Note: the PDK is modified. The flow below ran on IHP SG13G2 with a modified .lib file, in which the cells' delays, pin capacitances and power were randomly rescaled. The results are therefore not those of the original IHP SG13G2. The other PDK files (.lef, .gds, wire RC) are unchanged.

==> src/rtl/dout_packer_pkg.sv <==
// Shared types and constants for the dout_packer byte-to-word packer.
// Optional checksum trailer is enabled with DOUT_PACKER_CHECKSUM_EN.
package dout_packer_pkg;

    typedef enum logic [1:0] {
        IDLE = 2'd0,
        PACK = 2'd1,
        CSUM = 2'd2
    } state_t;

    localparam int WORD_BYTES = 4;
    localparam int LEN_W      = 8;
    localparam int REM_W      = 9;

    typedef struct packed {
        logic [8*WORD_BYTES-1:0] value;
        logic [WORD_BYTES-1:0]   keep;
        logic                    last;
    } fifo_entry_t;

    // Keep mask covering lanes 0 up to and including the given lane.
    function automatic logic [WORD_BYTES-1:0] keepMask(input logic [1:0] lane);
        logic [WORD_BYTES-1:0] mask;
        case (lane)
            2'd0:    mask = 4'h1;
            2'd1:    mask = 4'h3;
            2'd2:    mask = 4'h7;
            default: mask = 4'hF;
        endcase
        return mask;
    endfunction

endpackage

==> src/rtl/dout_packer_fifo.sv <==
// Small synchronous word FIFO holding packed words with keep/last sideband.
// Head entry is combinational and reads as zero while the FIFO is empty.
module packer_fifo
    import dout_packer_pkg::*;
#(
    parameter int DEPTH = 2
) (
    input  logic        clk,
    input  logic        rst,
    input  logic        push_i,
    input  fifo_entry_t wdata_i,
    input  logic        pop_i,
    output fifo_entry_t head_o,
    output logic        full_o,
    output logic        empty_o
);

    localparam int AW = $clog2(DEPTH);

    fifo_entry_t   mem [DEPTH];
    logic [AW:0]   wrPtr_q;
    logic [AW:0]   rdPtr_q;
    logic          doPush;
    logic          doPop;

    assign empty_o = (wrPtr_q == rdPtr_q);
    assign full_o  = (wrPtr_q[AW] != rdPtr_q[AW]) &&
                     (wrPtr_q[AW-1:0] == rdPtr_q[AW-1:0]);
    assign doPush  = push_i & ~full_o;
    assign doPop   = pop_i & ~empty_o;
    assign head_o  = empty_o ? '0 : mem[rdPtr_q[AW-1:0]];

    // Pointer update; push and pop in the same cycle both take effect.
    always_ff @(posedge clk or posedge rst) begin
        if (rst) begin
            wrPtr_q <= '0;
            rdPtr_q <= '0;
        end else begin
            if (doPush) wrPtr_q <= wrPtr_q + (AW+1)'(1);
            if (doPop)  rdPtr_q <= rdPtr_q + (AW+1)'(1);
        end
    end

    // Storage array; contents are don't-care until written since head is masked when empty.
    always_ff @(posedge clk) begin
        if (doPush) mem[wrPtr_q[AW-1:0]] <= wdata_i;
    end

endmodule

==> src/rtl/dout_packer.sv <==
// Packs upstream bytes little-endian into 32-bit words framed by a programmed length.
// Define DOUT_PACKER_CHECKSUM_EN to append a 32-bit byte-sum word after each frame.
module dout_packer
    import dout_packer_pkg::*;
#(
    parameter int OUT_DEPTH = 2
) (
    input  logic                    CLK,
    input  logic                    RST,
    input  logic [LEN_W-1:0]        in_value,
    input  logic                    in_rdy,
    output logic                    in_en,
    input  logic [LEN_W-1:0]        len_value,
    input  logic                    len_en,
    output logic                    len_rdy,
    output logic [8*WORD_BYTES-1:0] out_value,
    output logic [WORD_BYTES-1:0]   out_keep,
    output logic                    out_last,
    output logic                    out_rdy,
    input  logic                    out_en,
    output logic                    busy
);

    state_t                  state_q, state_d;
    logic [1:0]              lane_q, lane_d;
    logic [REM_W-1:0]        rem_q, rem_d;
    logic [8*WORD_BYTES-1:0] pack_q, pack_d;
`ifdef DOUT_PACKER_CHECKSUM_EN
    logic [31:0]             acc_q, acc_d;
`endif

    logic                    fifoFull;
    logic                    fifoEmpty;
    logic                    fifoPush;
    fifo_entry_t             pushEntry;
    fifo_entry_t             headEntry;
    logic [8*WORD_BYTES-1:0] byteShifted;
    logic                    lastByte;
    logic                    wordDone;

    assign in_en       = (state_q == PACK) & in_rdy & ~fifoFull;
    assign byteShifted = {24'b0, in_value} << {lane_q, 3'b000};
    assign lastByte    = (rem_q == 9'd1);
    assign wordDone    = in_en & ((lane_q == 2'd3) | lastByte);

    // Next-state logic: frame setup, byte packing, word completion and optional trailer.
    always_comb begin
        state_d   = state_q;
        lane_d    = lane_q;
        rem_d     = rem_q;
        pack_d    = pack_q;
        fifoPush  = 1'b0;
        pushEntry = '0;
`ifdef DOUT_PACKER_CHECKSUM_EN
        acc_d     = acc_q;
`endif
        case (state_q)
            IDLE: begin
                if (len_en) begin
                    rem_d   = (len_value == '0) ? 9'd256 : {1'b0, len_value};
                    lane_d  = 2'd0;
                    pack_d  = '0;
                    state_d = PACK;
`ifdef DOUT_PACKER_CHECKSUM_EN
                    acc_d   = '0;
`endif
                end
            end
            PACK: begin
                if (in_en) begin
                    rem_d = rem_q - 9'd1;
`ifdef DOUT_PACKER_CHECKSUM_EN
                    acc_d = acc_q + {24'b0, in_value};
`endif
                    if (wordDone) begin
                        fifoPush        = 1'b1;
                        pushEntry.value = pack_q | byteShifted;
                        pushEntry.keep  = keepMask(lane_q);
`ifdef DOUT_PACKER_CHECKSUM_EN
                        pushEntry.last  = 1'b0;
`else
                        pushEntry.last  = lastByte;
`endif
                        lane_d = 2'd0;
                        pack_d = '0;
                        if (lastByte) begin
`ifdef DOUT_PACKER_CHECKSUM_EN
                            state_d = CSUM;
`else
                            state_d = IDLE;
`endif
                        end
                    end else begin
                        lane_d = lane_q + 2'd1;
                        pack_d = pack_q | byteShifted;
                    end
                end
            end
            CSUM: begin
`ifdef DOUT_PACKER_CHECKSUM_EN
                if (!fifoFull) begin
                    fifoPush        = 1'b1;
                    pushEntry.value = acc_q;
                    pushEntry.keep  = 4'hF;
                    pushEntry.last  = 1'b1;
                    state_d         = IDLE;
                end
`else
                state_d = IDLE;
`endif
            end
            default: state_d = IDLE;
        endcase
    end

    // State and datapath registers; reset discards any partial frame.
    always_ff @(posedge CLK or posedge RST) begin
        if (RST) begin
            state_q <= IDLE;
            lane_q  <= '0;
            rem_q   <= '0;
            pack_q  <= '0;
`ifdef DOUT_PACKER_CHECKSUM_EN
            acc_q   <= '0;
`endif
        end else begin
            state_q <= state_d;
            lane_q  <= lane_d;
            rem_q   <= rem_d;
            pack_q  <= pack_d;
`ifdef DOUT_PACKER_CHECKSUM_EN
            acc_q   <= acc_d;
`endif
        end
    end

    packer_fifo #(
        .DEPTH (OUT_DEPTH)
    ) u_fifo (
        .clk     (CLK),
        .rst     (RST),
        .push_i  (fifoPush),
        .wdata_i (pushEntry),
        .pop_i   (out_en),
        .head_o  (headEntry),
        .full_o  (fifoFull),
        .empty_o (fifoEmpty)
    );

    assign out_value = headEntry.value;
    assign out_keep  = headEntry.keep;
    assign out_last  = headEntry.last;
    assign out_rdy   = ~fifoEmpty;
    assign len_rdy   = (state_q == IDLE);
    assign busy      = (state_q != IDLE);

endmodule

==> config.mk <==
export PLATFORM = ihp-sg13g2
export DESIGN_NAME = dout_packer
export DESIGN_NICKNAME = d
export VERILOG_FILES = /design/src/rtl/dout_packer_pkg.sv /design/src/rtl/dout_packer_fifo.sv /design/src/rtl/dout_packer.sv
export SDC_FILE = /design/constraint.sdc
export NUM_CORES = 1
export LEC_CHECK = 0
export BUFFER_PORTS_ARGS = -buffer_cell sg13g2_buf_2
export CORE_MARGIN = 20
export CORE_UTILIZATION = 55
export CTS_CLUSTER_SIZE = 7
export DETAILED_ROUTE_END_ITERATION = 7
export LIB_FILES = /design/modified/sg13g2_stdcell_typ_1p20V_25C.lib
export PLACE_DENSITY = 0.77
export REMOVE_ABC_BUFFERS = 1
export SLEW_MARGIN = 15
export SYNTH_ARGS = -nofsm -noshare
export SYNTH_HDL_FRONTEND = slang
export SYNTH_SLANG_ARGS = --single-unit
==> constraint.sdc <==
create_clock -name CLK -period 1.3 [get_ports CLK]
set_input_delay 0.065 -clock CLK [delete_from_list [all_inputs] [get_ports CLK]]
set_output_delay 0.065 -clock CLK [all_outputs]
set_load 0.1 [all_outputs]
==> ihp-sg13g2_excerpts/config.mk <==
# From ihp-sg13g2/config.mk (excerpt)
# A value set with ?= is a default, which the design's own settings replace.
export DONT_USE_CELLS += \
sg13g2_lgcp_1 \
sg13g2_sighold \
sg13g2_slgcp_1 \
sg13g2_dfrbp_2
export IO_PLACER_V ?= Metal2
export IO_PLACER_H ?= Metal3
export CORE_MARGIN ?= 17.5
export PLACE_DENSITY ?= 0.65
export MIN_ROUTING_LAYER    ?= Metal2
export MAX_ROUTING_LAYER    ?= Metal5
==> ihp-sg13g2_excerpts/tech.lef <==
# From ihp-sg13g2/lef/sg13g2_tech.lef (excerpt)
LAYER Metal1
  TYPE ROUTING ;
  DIRECTION HORIZONTAL ;
  PITCH 0.42 ;
  WIDTH 0.16 ;
END Metal1
LAYER Metal2
  TYPE ROUTING ;
  DIRECTION VERTICAL ;
  PITCH 0.48 ;
  WIDTH 0.20 ;
END Metal2
LAYER Metal3
  TYPE ROUTING ;
  DIRECTION HORIZONTAL ;
  PITCH 0.42 ;
  WIDTH 0.20 ;
END Metal3
LAYER Metal4
  TYPE ROUTING ;
  DIRECTION VERTICAL ;
  PITCH 0.48 ;
  WIDTH 0.20 ;
END Metal4
LAYER Metal5
  TYPE ROUTING ;
  DIRECTION HORIZONTAL ;
  PITCH 0.42 ;
  WIDTH 0.20 ;
END Metal5
# From ihp-sg13g2/lef/sg13g2_stdcell.lef (excerpt)
SITE CoreSite
  CLASS CORE ;
  SIZE 0.48 BY 3.78 ;
END CoreSite
==> ihp-sg13g2_excerpts/setRC.tcl <==
# From ihp-sg13g2/setRC.tcl (excerpt)
# kohm/um and pF/um, for estimates until the routed wires are extracted.
set_layer_rc -layer Metal2 -resistance 2.53519E-03 -capacitance 1.69121E-04
set_layer_rc -layer Metal3 -resistance 1.54329E-03 -capacitance 1.82832E-04
set_layer_rc -layer Metal4 -resistance 6.31424E-04 -capacitance 1.66454E-04
set_layer_rc -layer Metal5 -resistance 6.84051E-04 -capacitance 8.57431E-05
set_wire_rc -signal -resistance 2.07259E-03 -capacitance 1.73072E-04
set_wire_rc -clock -resistance 2.48603E-03 -capacitance 1.44812E-04
==> ihp-sg13g2_excerpts/modified/cells.lib <==
/* modified .lib (not the original values) */
/* Excerpt of the modified library that the flow read. Cells: for some kinds of gate, the type with
   the most total area after synthesis of the first run. Some cells of the worst setup path after
   layout of the first run are included. Delay tables are given for some arcs of that path, cut to
   the rows and columns near its slews and loads. Where several tables fit an arc's edges, the
   slowest sets its delay; tables that set no delay on this path are left out. The other tables are
   samples, cut to their first index points. Other cells, attributes and tables are omitted. */
/* /design/modified/sg13g2_stdcell_typ_1p20V_25C.lib (modified) */
library (sg13g2_stdcell_typ_1p20V_25C) {
  delay_model : table_lookup;
  capacitive_load_unit (1,pf);
  leakage_power_unit : "1pW";
  time_unit : "1ns";
  voltage_unit : "1V";
  nom_voltage : 1.2;
  power_lut_template (POWER_7x7ds1) {
    variable_1 : input_transition_time;
    variable_2 : total_output_net_capacitance;
  }
  lu_table_template (TIMING_DELAY_7x7ds1) {
    variable_1 : input_net_transition;
    variable_2 : total_output_net_capacitance;
  }
  power_lut_template (passive_POWER_7x1ds1) {
    variable_1 : input_transition_time;
  }
  cell (sg13g2_a21oi_1) {
    area : 9.072;
    cell_leakage_power : 88.1473;
    pin (Y) {
      direction : "output";
      function : "!((A1*A2)+B1)";
      timing () {
        related_pin : "A1";
        timing_sense : negative_unate;
        timing_type : combinational;
        cell_rise (TIMING_DELAY_7x7ds1) {
          index_1 ("0.0186, 0.0966");
          index_2 ("0.001, 0.0234, 0.039");
          values ( \
            "0.0309607, 0.117944, 0.177366", \
            "0.0479475, 0.139367, 0.199069" \
          );
        }
      }
      internal_power () {
        related_pin : "B1";
        rise_power (POWER_7x7ds1) {
          index_1 ("0.0186, 0.0966");
          index_2 ("0.001, 0.0234");
          values ( \
            "0.0025355, 0.00304138", \
            "0.00246829, 0.00276001" \
          );
        }
      }
    }
    pin (A1) {
      direction : "input";
      capacitance : 0.002381;
    }
    pin (A2) {
      direction : "input";
      capacitance : 0.0024091;
    }
    pin (B1) {
      direction : "input";
      capacitance : 0.00227385;
    }
  }
  cell (sg13g2_and2_1) {
    area : 9.072;
    cell_leakage_power : 178.893;
    pin (X) {
      direction : "output";
      function : "(A*B)";
    }
    pin (A) {
      direction : "input";
      capacitance : 0.00183064;
    }
    pin (B) {
      direction : "input";
      capacitance : 0.00182601;
    }
  }
  cell (sg13g2_and4_1) {
    area : 14.5152;
    pin (X) {
      direction : "output";
      function : "(A*B*C*D)";
      timing () {
        related_pin : "B";
        timing_sense : positive_unate;
        timing_type : combinational;
        cell_rise (TIMING_DELAY_7x7ds1) {
          index_1 ("0.0186, 0.0966, 0.174");
          index_2 ("0.001, 0.0234");
          values ( \
            "0.133962, 0.221337", \
            "0.164898, 0.252572", \
            "0.189588, 0.278796" \
          );
        }
      }
    }
    pin (A) {
      direction : "input";
      capacitance : 0.00170623;
    }
    pin (B) {
      direction : "input";
      capacitance : 0.00179697;
    }
    pin (C) {
      direction : "input";
      capacitance : 0.00179366;
    }
    pin (D) {
      direction : "input";
      capacitance : 0.00179939;
    }
  }
  cell (sg13g2_buf_2) {
    area : 9.072;
    pin (X) {
      direction : "output";
      function : "A";
      timing () {
        related_pin : "A";
        timing_sense : positive_unate;
        timing_type : combinational;
        cell_rise (TIMING_DELAY_7x7ds1) {
          index_1 ("0.0966, 0.174, 0.3294, 0.6408");
          index_2 ("0.001, 0.0468, 0.078, 0.1296");
          values ( \
            "0.0822874, 0.144956, 0.183427, 0.2467", \
            "0.103605, 0.167578, 0.206107, 0.269459", \
            "0.134457, 0.202151, 0.240053, 0.303036", \
            "0.176825, 0.253219, 0.290724, 0.353076" \
          );
        }
      }
    }
    pin (A) {
      direction : "input";
      capacitance : 0.00183348;
    }
  }
  cell (sg13g2_buf_8) {
    area : 23.5872;
    cell_leakage_power : 519.518;
    pin (X) {
      direction : "output";
      function : "A";
    }
    pin (A) {
      direction : "input";
      capacitance : 0.00599605;
    }
  }
  cell (sg13g2_dfrbpq_1) {
    area : 48.9888;
    cell_leakage_power : 393.097;
    pin (Q) {
      direction : "output";
      function : "IQ";
      timing () {
        related_pin : "CLK";
        timing_sense : non_unate;
        timing_type : rising_edge;
        cell_fall (TIMING_DELAY_7x7ds1) {
          index_1 ("0.0186, 0.0966, 0.174");
          index_2 ("0.001, 0.0234");
          values ( \
            "0.166628, 0.225847", \
            "0.207246, 0.266601", \
            "0.234551, 0.293876" \
          );
        }
      }
    }
    pin (CLK) {
      direction : "input";
      capacitance : 0.00199417;
      internal_power () {
        rise_power (passive_POWER_7x1ds1) {
          index_1 ("0.0186, 0.0966");
          values ( \
            "0.0173435, 0.016737" \
          );
        }
      }
    }
    pin (D) {
      direction : "input";
      capacitance : 0.00102213;
    }
    pin (RESET_B) {
      direction : "input";
      capacitance : 0.0036624;
    }
    ff (IQ,IQN) {
      clear : "RESET_B'";
      clocked_on : "CLK";
      next_state : "D";
    }
  }
  cell (sg13g2_inv_1) {
    area : 5.4432;
    cell_leakage_power : 67.4134;
    pin (Y) {
      direction : "output";
      function : "!(A)";
      timing () {
        related_pin : "A";
        timing_sense : negative_unate;
        timing_type : combinational;
        cell_rise (TIMING_DELAY_7x7ds1) {
          index_1 ("0.0186, 0.0966, 0.174");
          index_2 ("0.001, 0.0234");
          values ( \
            "0.0232381, 0.0959335", \
            "0.0450117, 0.143938", \
            "0.055889, 0.181964" \
          );
        }
      }
    }
    pin (A) {
      direction : "input";
      capacitance : 0.00209324;
    }
  }
  cell (sg13g2_mux2_1) {
    area : 18.144;
    cell_leakage_power : 241.412;
    pin (X) {
      direction : "output";
      function : "(!S*A0)+(S*A1)";
      timing () {
        related_pin : "S";
        timing_sense : negative_unate;
        timing_type : combinational;
        when : "(A0 * !A1)";
        cell_fall (TIMING_DELAY_7x7ds1) {
          index_1 ("0.0186, 0.0966, 0.174");
          index_2 ("0.001, 0.0234");
          values ( \
            "0.0887085, 0.130998", \
            "0.110075, 0.152318", \
            "0.12369, 0.165858" \
          );
        }
      }
      internal_power () {
        related_pin : "S";
        rise_power (POWER_7x7ds1) {
          index_1 ("0.0186, 0.0966, 0.174");
          index_2 ("0.001, 0.0234");
          values ( \
            "0.0121629, 0.0126729", \
            "0.0120405, 0.0125246", \
            "0.0119987, 0.0123879" \
          );
        }
      }
    }
    pin (A0) {
      direction : "input";
      capacitance : 0.00278055;
    }
    pin (A1) {
      direction : "input";
      capacitance : 0.00288461;
    }
    pin (S) {
      direction : "input";
      capacitance : 0.00505031;
    }
  }
  cell (sg13g2_nand2_1) {
    area : 7.2576;
    cell_leakage_power : 64.9965;
    pin (Y) {
      direction : "output";
      function : "!(A*B)";
      timing () {
        related_pin : "A";
        timing_sense : negative_unate;
        timing_type : combinational;
        cell_rise (TIMING_DELAY_7x7ds1) {
          index_1 ("0.0186, 0.0966, 0.174");
          index_2 ("0.001, 0.0234");
          values ( \
            "0.0231724, 0.0885975", \
            "0.0445797, 0.132103", \
            "0.0552629, 0.166574" \
          );
        }
      }
    }
    pin (A) {
      direction : "input";
      capacitance : 0.00282821;
    }
    pin (B) {
      direction : "input";
      capacitance : 0.00291856;
    }
  }
  cell (sg13g2_nor2_1) {
    area : 7.2576;
    cell_leakage_power : 110.288;
    pin (Y) {
      direction : "output";
      function : "!(A+B)";
    }
    pin (A) {
      direction : "input";
      capacitance : 0.00264539;
    }
    pin (B) {
      direction : "input";
      capacitance : 0.00253958;
    }
  }
  cell (sg13g2_nor4_2) {
    area : 21.7728;
    pin (Y) {
      direction : "output";
      function : "!(A+B+C+D)";
      timing () {
        related_pin : "A";
        timing_sense : negative_unate;
        timing_type : combinational;
        cell_rise (TIMING_DELAY_7x7ds1) {
          index_1 ("0.0186, 0.0966");
          index_2 ("0.001, 0.0468");
          values ( \
            "0.0767308, 0.266419", \
            "0.0942954, 0.284363" \
          );
        }
      }
    }
    pin (A) {
      direction : "input";
      capacitance : 0.00501023;
    }
    pin (B) {
      direction : "input";
      capacitance : 0.00497393;
    }
    pin (C) {
      direction : "input";
      capacitance : 0.00493469;
    }
    pin (D) {
      direction : "input";
      capacitance : 0.00481455;
    }
  }
  cell (sg13g2_o21ai_1) {
    area : 9.072;
    cell_leakage_power : 177.296;
    pin (Y) {
      direction : "output";
      function : "!((A1+A2)*B1)";
      timing () {
        related_pin : "A2";
        timing_sense : negative_unate;
        timing_type : combinational;
        cell_fall (TIMING_DELAY_7x7ds1) {
          index_1 ("0.0186, 0.0966, 0.174");
          index_2 ("0.001, 0.0234");
          values ( \
            "0.0361766, 0.122979", \
            "0.0575604, 0.155242", \
            "0.0692496, 0.18184" \
          );
        }
      }
    }
    pin (A1) {
      direction : "input";
      capacitance : 0.00343898;
    }
    pin (A2) {
      direction : "input";
      capacitance : 0.00340741;
    }
    pin (B1) {
      direction : "input";
      capacitance : 0.00327382;
    }
  }
  cell (sg13g2_or2_1) {
    area : 9.072;
    cell_leakage_power : 79.2775;
    pin (X) {
      direction : "output";
      function : "(A+B)";
      timing () {
        related_pin : "A";
        timing_sense : positive_unate;
        timing_type : combinational;
        cell_rise (TIMING_DELAY_7x7ds1) {
          index_1 ("0.0186, 0.0966");
          index_2 ("0.001, 0.0234");
          values ( \
            "0.0417114, 0.0905323", \
            "0.0692125, 0.118421" \
          );
        }
      }
    }
    pin (A) {
      direction : "input";
      capacitance : 0.00204906;
    }
    pin (B) {
      direction : "input";
      capacitance : 0.00190661;
    }
  }
  cell (sg13g2_tiehi) {
    area : 7.2576;
    cell_leakage_power : 57.4854;
    pin (L_HI) {
      direction : "output";
      function : "1";
    }
  }
  cell (sg13g2_xnor2_1) {
    area : 14.5152;
    cell_leakage_power : 206.453;
    pin (Y) {
      direction : "output";
      function : "!(A^B)";
      timing () {
        related_pin : "A";
        timing_sense : non_unate;
        timing_type : combinational;
        cell_rise (TIMING_DELAY_7x7ds1) {
          index_1 ("0.0186, 0.0966, 0.174");
          index_2 ("0.001, 0.0234, 0.039");
          values ( \
            "0.0576599, 0.1976, 0.292928", \
            "0.0868541, 0.231698, 0.327412", \
            "0.10499, 0.261149, 0.35769" \
          );
        }
      }
    }
    pin (A) {
      direction : "input";
      capacitance : 0.00393525;
    }
    pin (B) {
      direction : "input";
      capacitance : 0.00356182;
    }
  }
}
# results with the modified .lib
Cells and area after synthesis of the first run, for the excerpt's cell types:

Instances and area
* dfrbpq_1: count 122, total area 5976.6 µm²
* mux2_1: count 63, total area 1143.1 µm²
* a21oi_1: count 81, total area 734.8 µm²
* nor2_1: count 66, total area 479.0 µm²
* buf_8: count 14, total area 330.2 µm²
* o21ai_1: count 23, total area 208.7 µm²
* buf_2: count 13, total area 117.9 µm²
* nand2_1: count 13, total area 94.3 µm²
* xnor2_1: count 4, total area 58.1 µm²
* inv_1: count 8, total area 43.5 µm²
* or2_1: count 4, total area 36.3 µm²
* and2_1: count 3, total area 27.2 µm²
* nor4_2: count 1, total area 21.8 µm²
* and4_1: count 1, total area 14.5 µm²
* tiehi: count 1, total area 7.3 µm²
* types not in the excerpt (17): count 143, total area 1627.4 µm²
* all cells: count 560, total area 10920.8 µm²

Cell delays on the worst setup path of the routed design of the first run:

With extracted wires. A load is pins plus wire; the timer also models wire resistance, so a delay can differ from the table's value at that load.

* kind: reg-to-reg
* clock arrival at the launching flip-flop: 0.2668 ns

Arcs
* dfrbpq_1: timing arc CLK to Q, transitions rise to fall, input wire delay 0.0000 ns, input slew 0.0193 ns, output load 0.0139 pF, arc delay 0.2011 ns, arrival at the output 0.4679 ns
* nor4_2: timing arc A to Y, transitions fall to rise, input wire delay 0.0002 ns, input slew 0.0550 ns, output load 0.0132 pF, arc delay 0.1355 ns, arrival at the output 0.6036 ns
* and4_1: timing arc B to X, transitions rise to rise, input wire delay 0.0001 ns, input slew 0.1155 ns, output load 0.0120 pF, arc delay 0.2139 ns, arrival at the output 0.8176 ns
* o21ai_1: timing arc A2 to Y, transitions rise to fall, input wire delay 0.0001 ns, input slew 0.0754 ns, output load 0.0090 pF, arc delay 0.0858 ns, arrival at the output 0.9035 ns
* nor2_2: timing arc A to Y, transitions fall to rise, input wire delay 0.0001 ns, input slew 0.0668 ns, output load 0.0588 pF, arc delay 0.1569 ns, arrival at the output 1.0604 ns
* buf_2: timing arc A to X, transitions rise to rise, input wire delay 0.0013 ns, input slew 0.1755 ns, output load 0.0491 pF, arc delay 0.1704 ns, arrival at the output 1.2321 ns
* mux2_1: timing arc S to X, transitions rise to fall, input wire delay 0.0006 ns, input slew 0.0950 ns, output load 0.0020 pF, arc delay 0.1115 ns, arrival at the output 1.3442 ns

* arrival: 1.3442 ns
* data required time: 1.4437 ns
* setup slack: 0.0995 ns

# results with the modified .lib
==> impl_metrics.py, run 1 <==
metrics = {
    "critical_path": {
        "worstPathMaxFanout": 8,
        "cp-start-kind": "flip-flop",
        "critical_path_class": "flip-flop to flip-flop",
        "timing.rr.end": "u_fifo.mem[0][21]",
        "regToRegStartpoint": "rem_q[2]",
        "cpPeakStageDelay_ns": 0.21,
        "worstSetupEndpointType": "flip-flop",
        "worst_path_max_delay_cell": "and4_1",
        "reg2reg_depth": 6,
        "r2r_slack_ns": 0.1,
        "critPathArrivalTime_ns": 1.34,
        "path_cells": "nor4_2, and4_1, o21ai_1, nor2_2, buf_2, mux2_1",
        "worstPathRequired_ns": 1.44,
    },
    "drt": {
        "avgViaCountPerCell": 5.70,
        "vias": 4400,
        "wl_per_cell_um": 25.4,
        "drtIter0Drc": 204,
        "detail_route.first_pass.iterations": 4,
        "drc_errors": 0,
        "drt-total-wl_um": 19600,
        "postRouteAntennaNets": 0,
    },
    "floorplan": {
        "die_w_um": 181,
        "taps": 0,
        "dieArea_um2": 32700,
        "initial_core_util_pct": 57.1,
        "rows": 36,
        "io_pins": 62,
        "die_y_um": 181,
        "core_um2": 19100,
    },
    "timing": {
        "setup_ws_ns": 0.0995,
        "fmax_mhz": 833,
        "timing.setup.tns_ns": 0,
        "slew_viol_final": 0,
        "period_minus_slack_ns": 1.20,
        "finalCritPeriodShare_pct": 92.3,
        "worst_pin_slew_ns": 0.236,
        "relSlewSlack_pct": 90.6,
        "hold_violations": 0,
        "fanout_violations": 1,
        "worst_clock_skew_ns": 0.00885,
        "setup_viol": 0,
    },
    "final_layout": {
        "diodes": 0,
        "layout-drive-gt1-share_pct": 20.1,
        "syn_to_final_growth_pct": 24.7,
        "nets": 789,
        "final_core_util_pct": 71.2,
        "fillCellCount": 829,
    },
    "min_path": {
        "hp-class": "input pin to flip-flop",
        "hold_start": "len_value[1]",
        "min_path_cells": 4,
        "whs_endpoint": "rem_q[1]",
    },
    "global_routing": {
        "grt_pass1_wl_um": 31100,
        "grt_overflow_total": 0,
        "grt_max_degree": 17,
        "grt_pass1_vias": 4730,
        "track_usage_pct": 8.16,
        "antenna_found_initial": 0,
    },
    "synth": {
        "netlist_instances": 560,
        "synth_area_leaders": "dfrbpq_1, mux2_1, a21oi_1",
        "syn_avg_cell_area_um2": 19.5,
        "syn_area_um2": 10900,
        "yosys_most_used_dff": "dfrbpq_1",
        "netlist_top_cells_count": "dfrbpq_1, a21oi_1, nor2_1, mux2_1, nor2b_1",
        "synth_most_common_cell": "dfrbpq_1",
        "yosysWarningCount": 1,
        "yosysTopAreaCellShare_pct": 54.7,
        "ys_seq_area_share_pct": 54.7,
        "synth_top_area_cell": "dfrbpq_1",
        "ys_types": 32,
        "ys_seq_elements": 122,
    },
    "cts": {
        "htreeDepth": 5,
        "cts_buffer_depth": 3,
        "clk_pin_slew_worst_paths_ns": 0.02,
        "insertion_delay_ns": 0.27,
        "cts_sinks": 122,
        "numCtsBuffers": 49,
        "postCtsSetupBuffers": 0,
        "cts-root-buf": "buf_8",
        "cts_tree": "done",
    },
    "power_and_ir_drop": {
        "irDropWorstVdd_mv": 15.9,
        "power_density_nw_per_um2": 1980,
        "leakage_uw": 0.428,
        "p_total_uw": 26900,
    },
    "outcome": {
        "status": "finished with violations",
        "failed_checks": "fanout limit",
    },
    "placed_design": {
        "port_buffers": 61,
        "gp_congestion": 0.515,
        "dp_hpwl_um": 13900,
        "dp_slack_ns": 0.0982,
    },
    "flow_run": {
        "maxCapViolCount": 0,
    },
}
==> critical path, delay by kind of cell (launching register included) <==
kind | cells | cell delay [ns]
compound gates | 1 | 0.09
buf+inv | 1 | 0.17
flops | 1 | 0.20
mux | 1 | 0.11
simple gates | 3 | 0.51
==> layout make-up <==
cell class / count / area [µm²] / area share [%]
clock buffers: 49 / 1500 / 11.0
clock inverters: 6 / 32.7 / 0.240
inverters: 9 / 61.7 / 0.453
multi-input cells: 378 / 4140 / 30.4
flip-flops and latches: 122 / 5980 / 43.9
tie cells: 74 / 537 / 3.94
repair buffers: 134 / 1380 / 10.1
==> layer usage <==
metal / track usage (%) / routed length [µm] / up-vias
Metal2: 21.1 / 10800 / 1959
Metal5: 0 / 0 / -
Metal1: - / - / 2342
Metal4: 0.0547 / 469 / 0
Metal3: 12.5 / 8280 / 99
==> how the worst max path moves through the flow <==
stage / start / endpoint / slack, ns
global placement: rem_q[2] / u_fifo.mem[0][16] / 0.14
CTS: u_fifo.rdPtr_q[0] / out_value[9] / 0.002
floorplan: u_fifo.rdPtr_q[0] / u_fifo.rdPtr_q[1] / -1.18
global route: u_fifo.rdPtr_q[0] / out_value[7] / -0.004
detailed placement: rem_q[2] / u_fifo.mem[0][6] / 0.1
finish: rem_q[2] / u_fifo.mem[0][21] / 0.1
==> what timing repair did <==
item | CTS | global route
gates cloned | 0 | 0
pin swaps | 0 | 1
hold buffers | 13 | 0
setup endpoints to repair | 13 | 21
resized for setup | 16 | 18
hold endpoints to repair | 36 | 0
==> sequential cells by signal, indices dropped and copies added (netlist names) <==
name and cells:
rem_q 9, u_fifo.rdPtr_q 2, lane_q 2, u_fifo.wrPtr_q 2, u_fifo.mem 74, state_q 1
pack_q 32
==> power by group <==
part           total [µW]  internal, µW  switching [µW]
Clock                6150          5010            1140
Sequential          12200         11700             554
Combinational        8550          3380            5170
==> stage by stage <==
stage,hold WS [ns],instance area [µm²],instances
detailed placement,0.226,11700,704
global placement,0.223,11700,704
finish,0.00648,13600,772
floorplan,0.151,10700,583
global route,0.00758,13600,772
CTS,0.00318,13500,772
==> logic make-up after synthesis <==
group,count (synthesis),synth area share [%]
xor gates and xnor gates,6,0.797
DFF,122,54.7
AOI/OAI and AO/OA,141,12.9
and+or+nand+nor,163,12.8
buffers and inverters,59,7.38
other,1,0.0665
muxes,68,11.4
==> placed cells by master (no fill, tap or decap), types with 23 or more instances in the layout <==
cell type and instances:
a21o_1 34, o21ai_1 23, mux2_1 63, a21oi_1 81
buf_2 66, dfrbpq_1 122, buf_8 36, nor2_1 65
buf_1 36, tiehi 74, nor2b_1 46
No activity file was read; power rests on OpenSTA's default activity.
==> run 2, diff against run 1 <==
--- a/config.mk
+++ b/config.mk
@@ -13,6 +13,7 @@
 export LIB_FILES = /design/modified/sg13g2_stdcell_typ_1p20V_25C.lib
 export PLACE_DENSITY = 0.77
 export REMOVE_ABC_BUFFERS = 1
+export SETUP_SLACK_MARGIN = 0.4
 export SLEW_MARGIN = 15
 export SYNTH_ARGS = -nofsm -noshare
 export SYNTH_HDL_FRONTEND = slang
# results with the modified .lib
==> run 2 against run 1 <==
  * The flow still finishes with violations (fanout limit)
  * Sequential cell count unchanged
  * Global-route usage up 2.7 points
  * Clock skew up 0.00096 ns
  * Hold slack better by 0.028 ns
  * Count of clock-buffer cells in the layout unchanged
  * Sequential power about the same
  * Clock power up 4.2%
  * Highest routed layer is now Metal5
==> impl_metrics.py, run 2 (synthesized netlist as in run 1, its figures left out) <==
metrics = {
    "critical_path": {
        "timing.rr.end": "lane_q[1]",
        "regToRegStartpoint": "u_fifo.rdPtr_q[1]",
        "reg2reg_depth": 8,
        "critPathArrivalTime_ns": 1.38,
        "worstPathRequired_ns": 1.41,
        "worstPathMaxFanout": 4,
        "worstSetupEndpointType": "flip-flop",
        "r2r_slack_ns": 0.03,
        "cp-start-kind": "flip-flop",
        "critical_path_class": "flip-flop to flip-flop",
    },
    "min_path": {
        "hold_start": "len_value[1]",
        "min_path_cells": 4,
        "whs_endpoint": "rem_q[1]",
        "hp-class": "input pin to flip-flop",
    },
    "timing": {
        "rsz0062_at_grt": "yes",
        "hold_violations": 0,
        "worst_pin_slew_ns": 0.285,
        "worst_clock_skew_ns": 0.00980,
        "whs_ns": 0.0349,
        "fanout_violations": 1,
        "setup_ws_ns": 0.0276,
        "relSlewSlack_pct": 88.6,
        "finalCritPeriodShare_pct": 97.9,
        "period_minus_slack_ns": 1.27,
        "setup_viol": 0,
        "fmax_mhz": 786,
        "slew_viol_final": 0,
    },
    "drt": {
        "detail_route.first_pass.iterations": 5,
        "wirelength_metal2_um": 17600,
        "avgViaCountPerCell": 6.98,
        "dr_wl_metal4_um": 4070,
        "metal3WireLength_um": 13100,
        "drtIter0Drc": 698,
        "drc_errors": 0,
        "postRouteAntennaNets": 0,
        "drt-total-wl_um": 34800,
        "vias": 5916,
        "wl_per_cell_um": 41.1,
    },
    "power_and_ir_drop": {
        "irDropWorstVdd_mv": 12.1,
        "leakage_uw": 0.326,
        "power_density_nw_per_um2": 2060,
    },
    "cts": {
        "cts_buffer_depth": 3,
        "cts_sinks": 122,
        "htreeDepth": 5,
        "numCtsBuffers": 49,
        "cts_tree": "done",
        "insertion_delay_ns": 0.28,
        "clk_pin_slew_worst_paths_ns": 0.02,
        "cts-root-buf": "buf_8",
    },
    "final_layout": {
        "largest_reg_flops": 74,
        "layout-drive-gt1-share_pct": 36.4,
        "fin_cells": 848,
        "final_cell_mix": "dfrbpq_1, buf_8, tiehi",
        "diodes": 0,
        "final_core_util_pct": 89.7,
        "syn_to_final_growth_pct": 57.2,
        "layout_commonest_cell": "dfrbpq_1",
        "postLayoutCellArea_um2": 17200,
        "nets": 865,
    },
    "placed_design": {
        "dpl_cell_area_um2": 11700,
        "place_inst": 704,
        "gp_congestion": 0.515,
        "dp_hpwl_um": 13900,
        "dp_slack_ns": 0.0982,
        "port_buffers": 61,
    },
    "floorplan": {
        "io_pins": 62,
        "die_w_um": 181,
        "dieArea_um2": 32700,
        "initial_core_util_pct": 57.1,
        "taps": 0,
        "core_um2": 19100,
        "die_y_um": 181,
        "rows": 36,
    },
    "global_routing": {
        "grt_pass1_wl_um": 40500,
        "track_usage_pct": 10.8,
        "grt_overflow_total": 0,
        "grt_max_degree": 17,
        "grt_pass1_vias": 5460,
        "antenna_found_initial": 0,
    },
    "outcome": {
        "failed_checks": "fanout limit",
        "status": "finished with violations",
    },
    "flow_run": {
        "maxCapViolCount": 0,
    },
}
-- run 2: metal layers --
layer | vias up | share of wire, % | track usage (%)
Metal1 | 2503 | - | -
Metal2 | 2934 | 51 | 28.8
Metal3 | 475 | 38 | 15.4
Metal4 | 4 | 12 | 0.725
Metal5 | - | 0.011 | 0
-- run 2: worst max path at each step --
stage / end / cells after the start / startpoint
final: lane_q[1] / 8 / u_fifo.rdPtr_q[1]
after global placement: u_fifo.mem[0][16] / 6 / rem_q[2]
after detailed placement: u_fifo.mem[0][6] / 6 / rem_q[2]
after global routing: lane_q[1] / 8 / u_fifo.rdPtr_q[1]
after floorplan: u_fifo.rdPtr_q[1] / 5 / u_fifo.rdPtr_q[0]
after CTS: out_value[23] / 9 / u_fifo.rdPtr_q[0]
-- run 2: per-stage QoR --
stage	setup TNS (ns)	total power, µW
floorplan	-128.31	18200
global placement	0	20200
detailed placement	0	20400
CTS	0	31200
global route	-0.0133	36100
finish	0	35400
-- run 2: worst max-delay path, cell delays in order, from the launching register on --
cell	delay, ns
dfrbpq_1	0.22
xor2_1	0.20
a21o_2	0.13
inv_8	0.03
o21ai_1	0.06
buf_2	0.12
buf_2	0.09
nand3_1	0.13
nor3_1	0.13
-- run 2: power by group --
| part | switching, µW | total, µW | internal [µW] |
|---|---|---|---|
| clock | 1390 | 6410 | 5020 |
| combinational | 6950 | 16500 | 9550 |
| sequential | 781 | 12500 | 11700 |
| total | 9120 | 35400 | 26300 |
-- run 2: timing repair --
action	CTS	global route
gates resized for setup	277	114
hold buffers	13	0
pin swaps	55	45
gates cloned	0	0
hold endpoints to repair	34	0
endpoints found under the setup margin	161	163
setup buffers	48	28
-- run 2: final cells by class --
cell class                 instances  area, µm²
sequential                       122       5990
timing repair buffer             210       4560
multi-input combinational        378       4470
fill                             391       1970
clock buffer                      49       1500
tie                               74        537
inverter                           9       76.2
clock inverter                     6       32.7
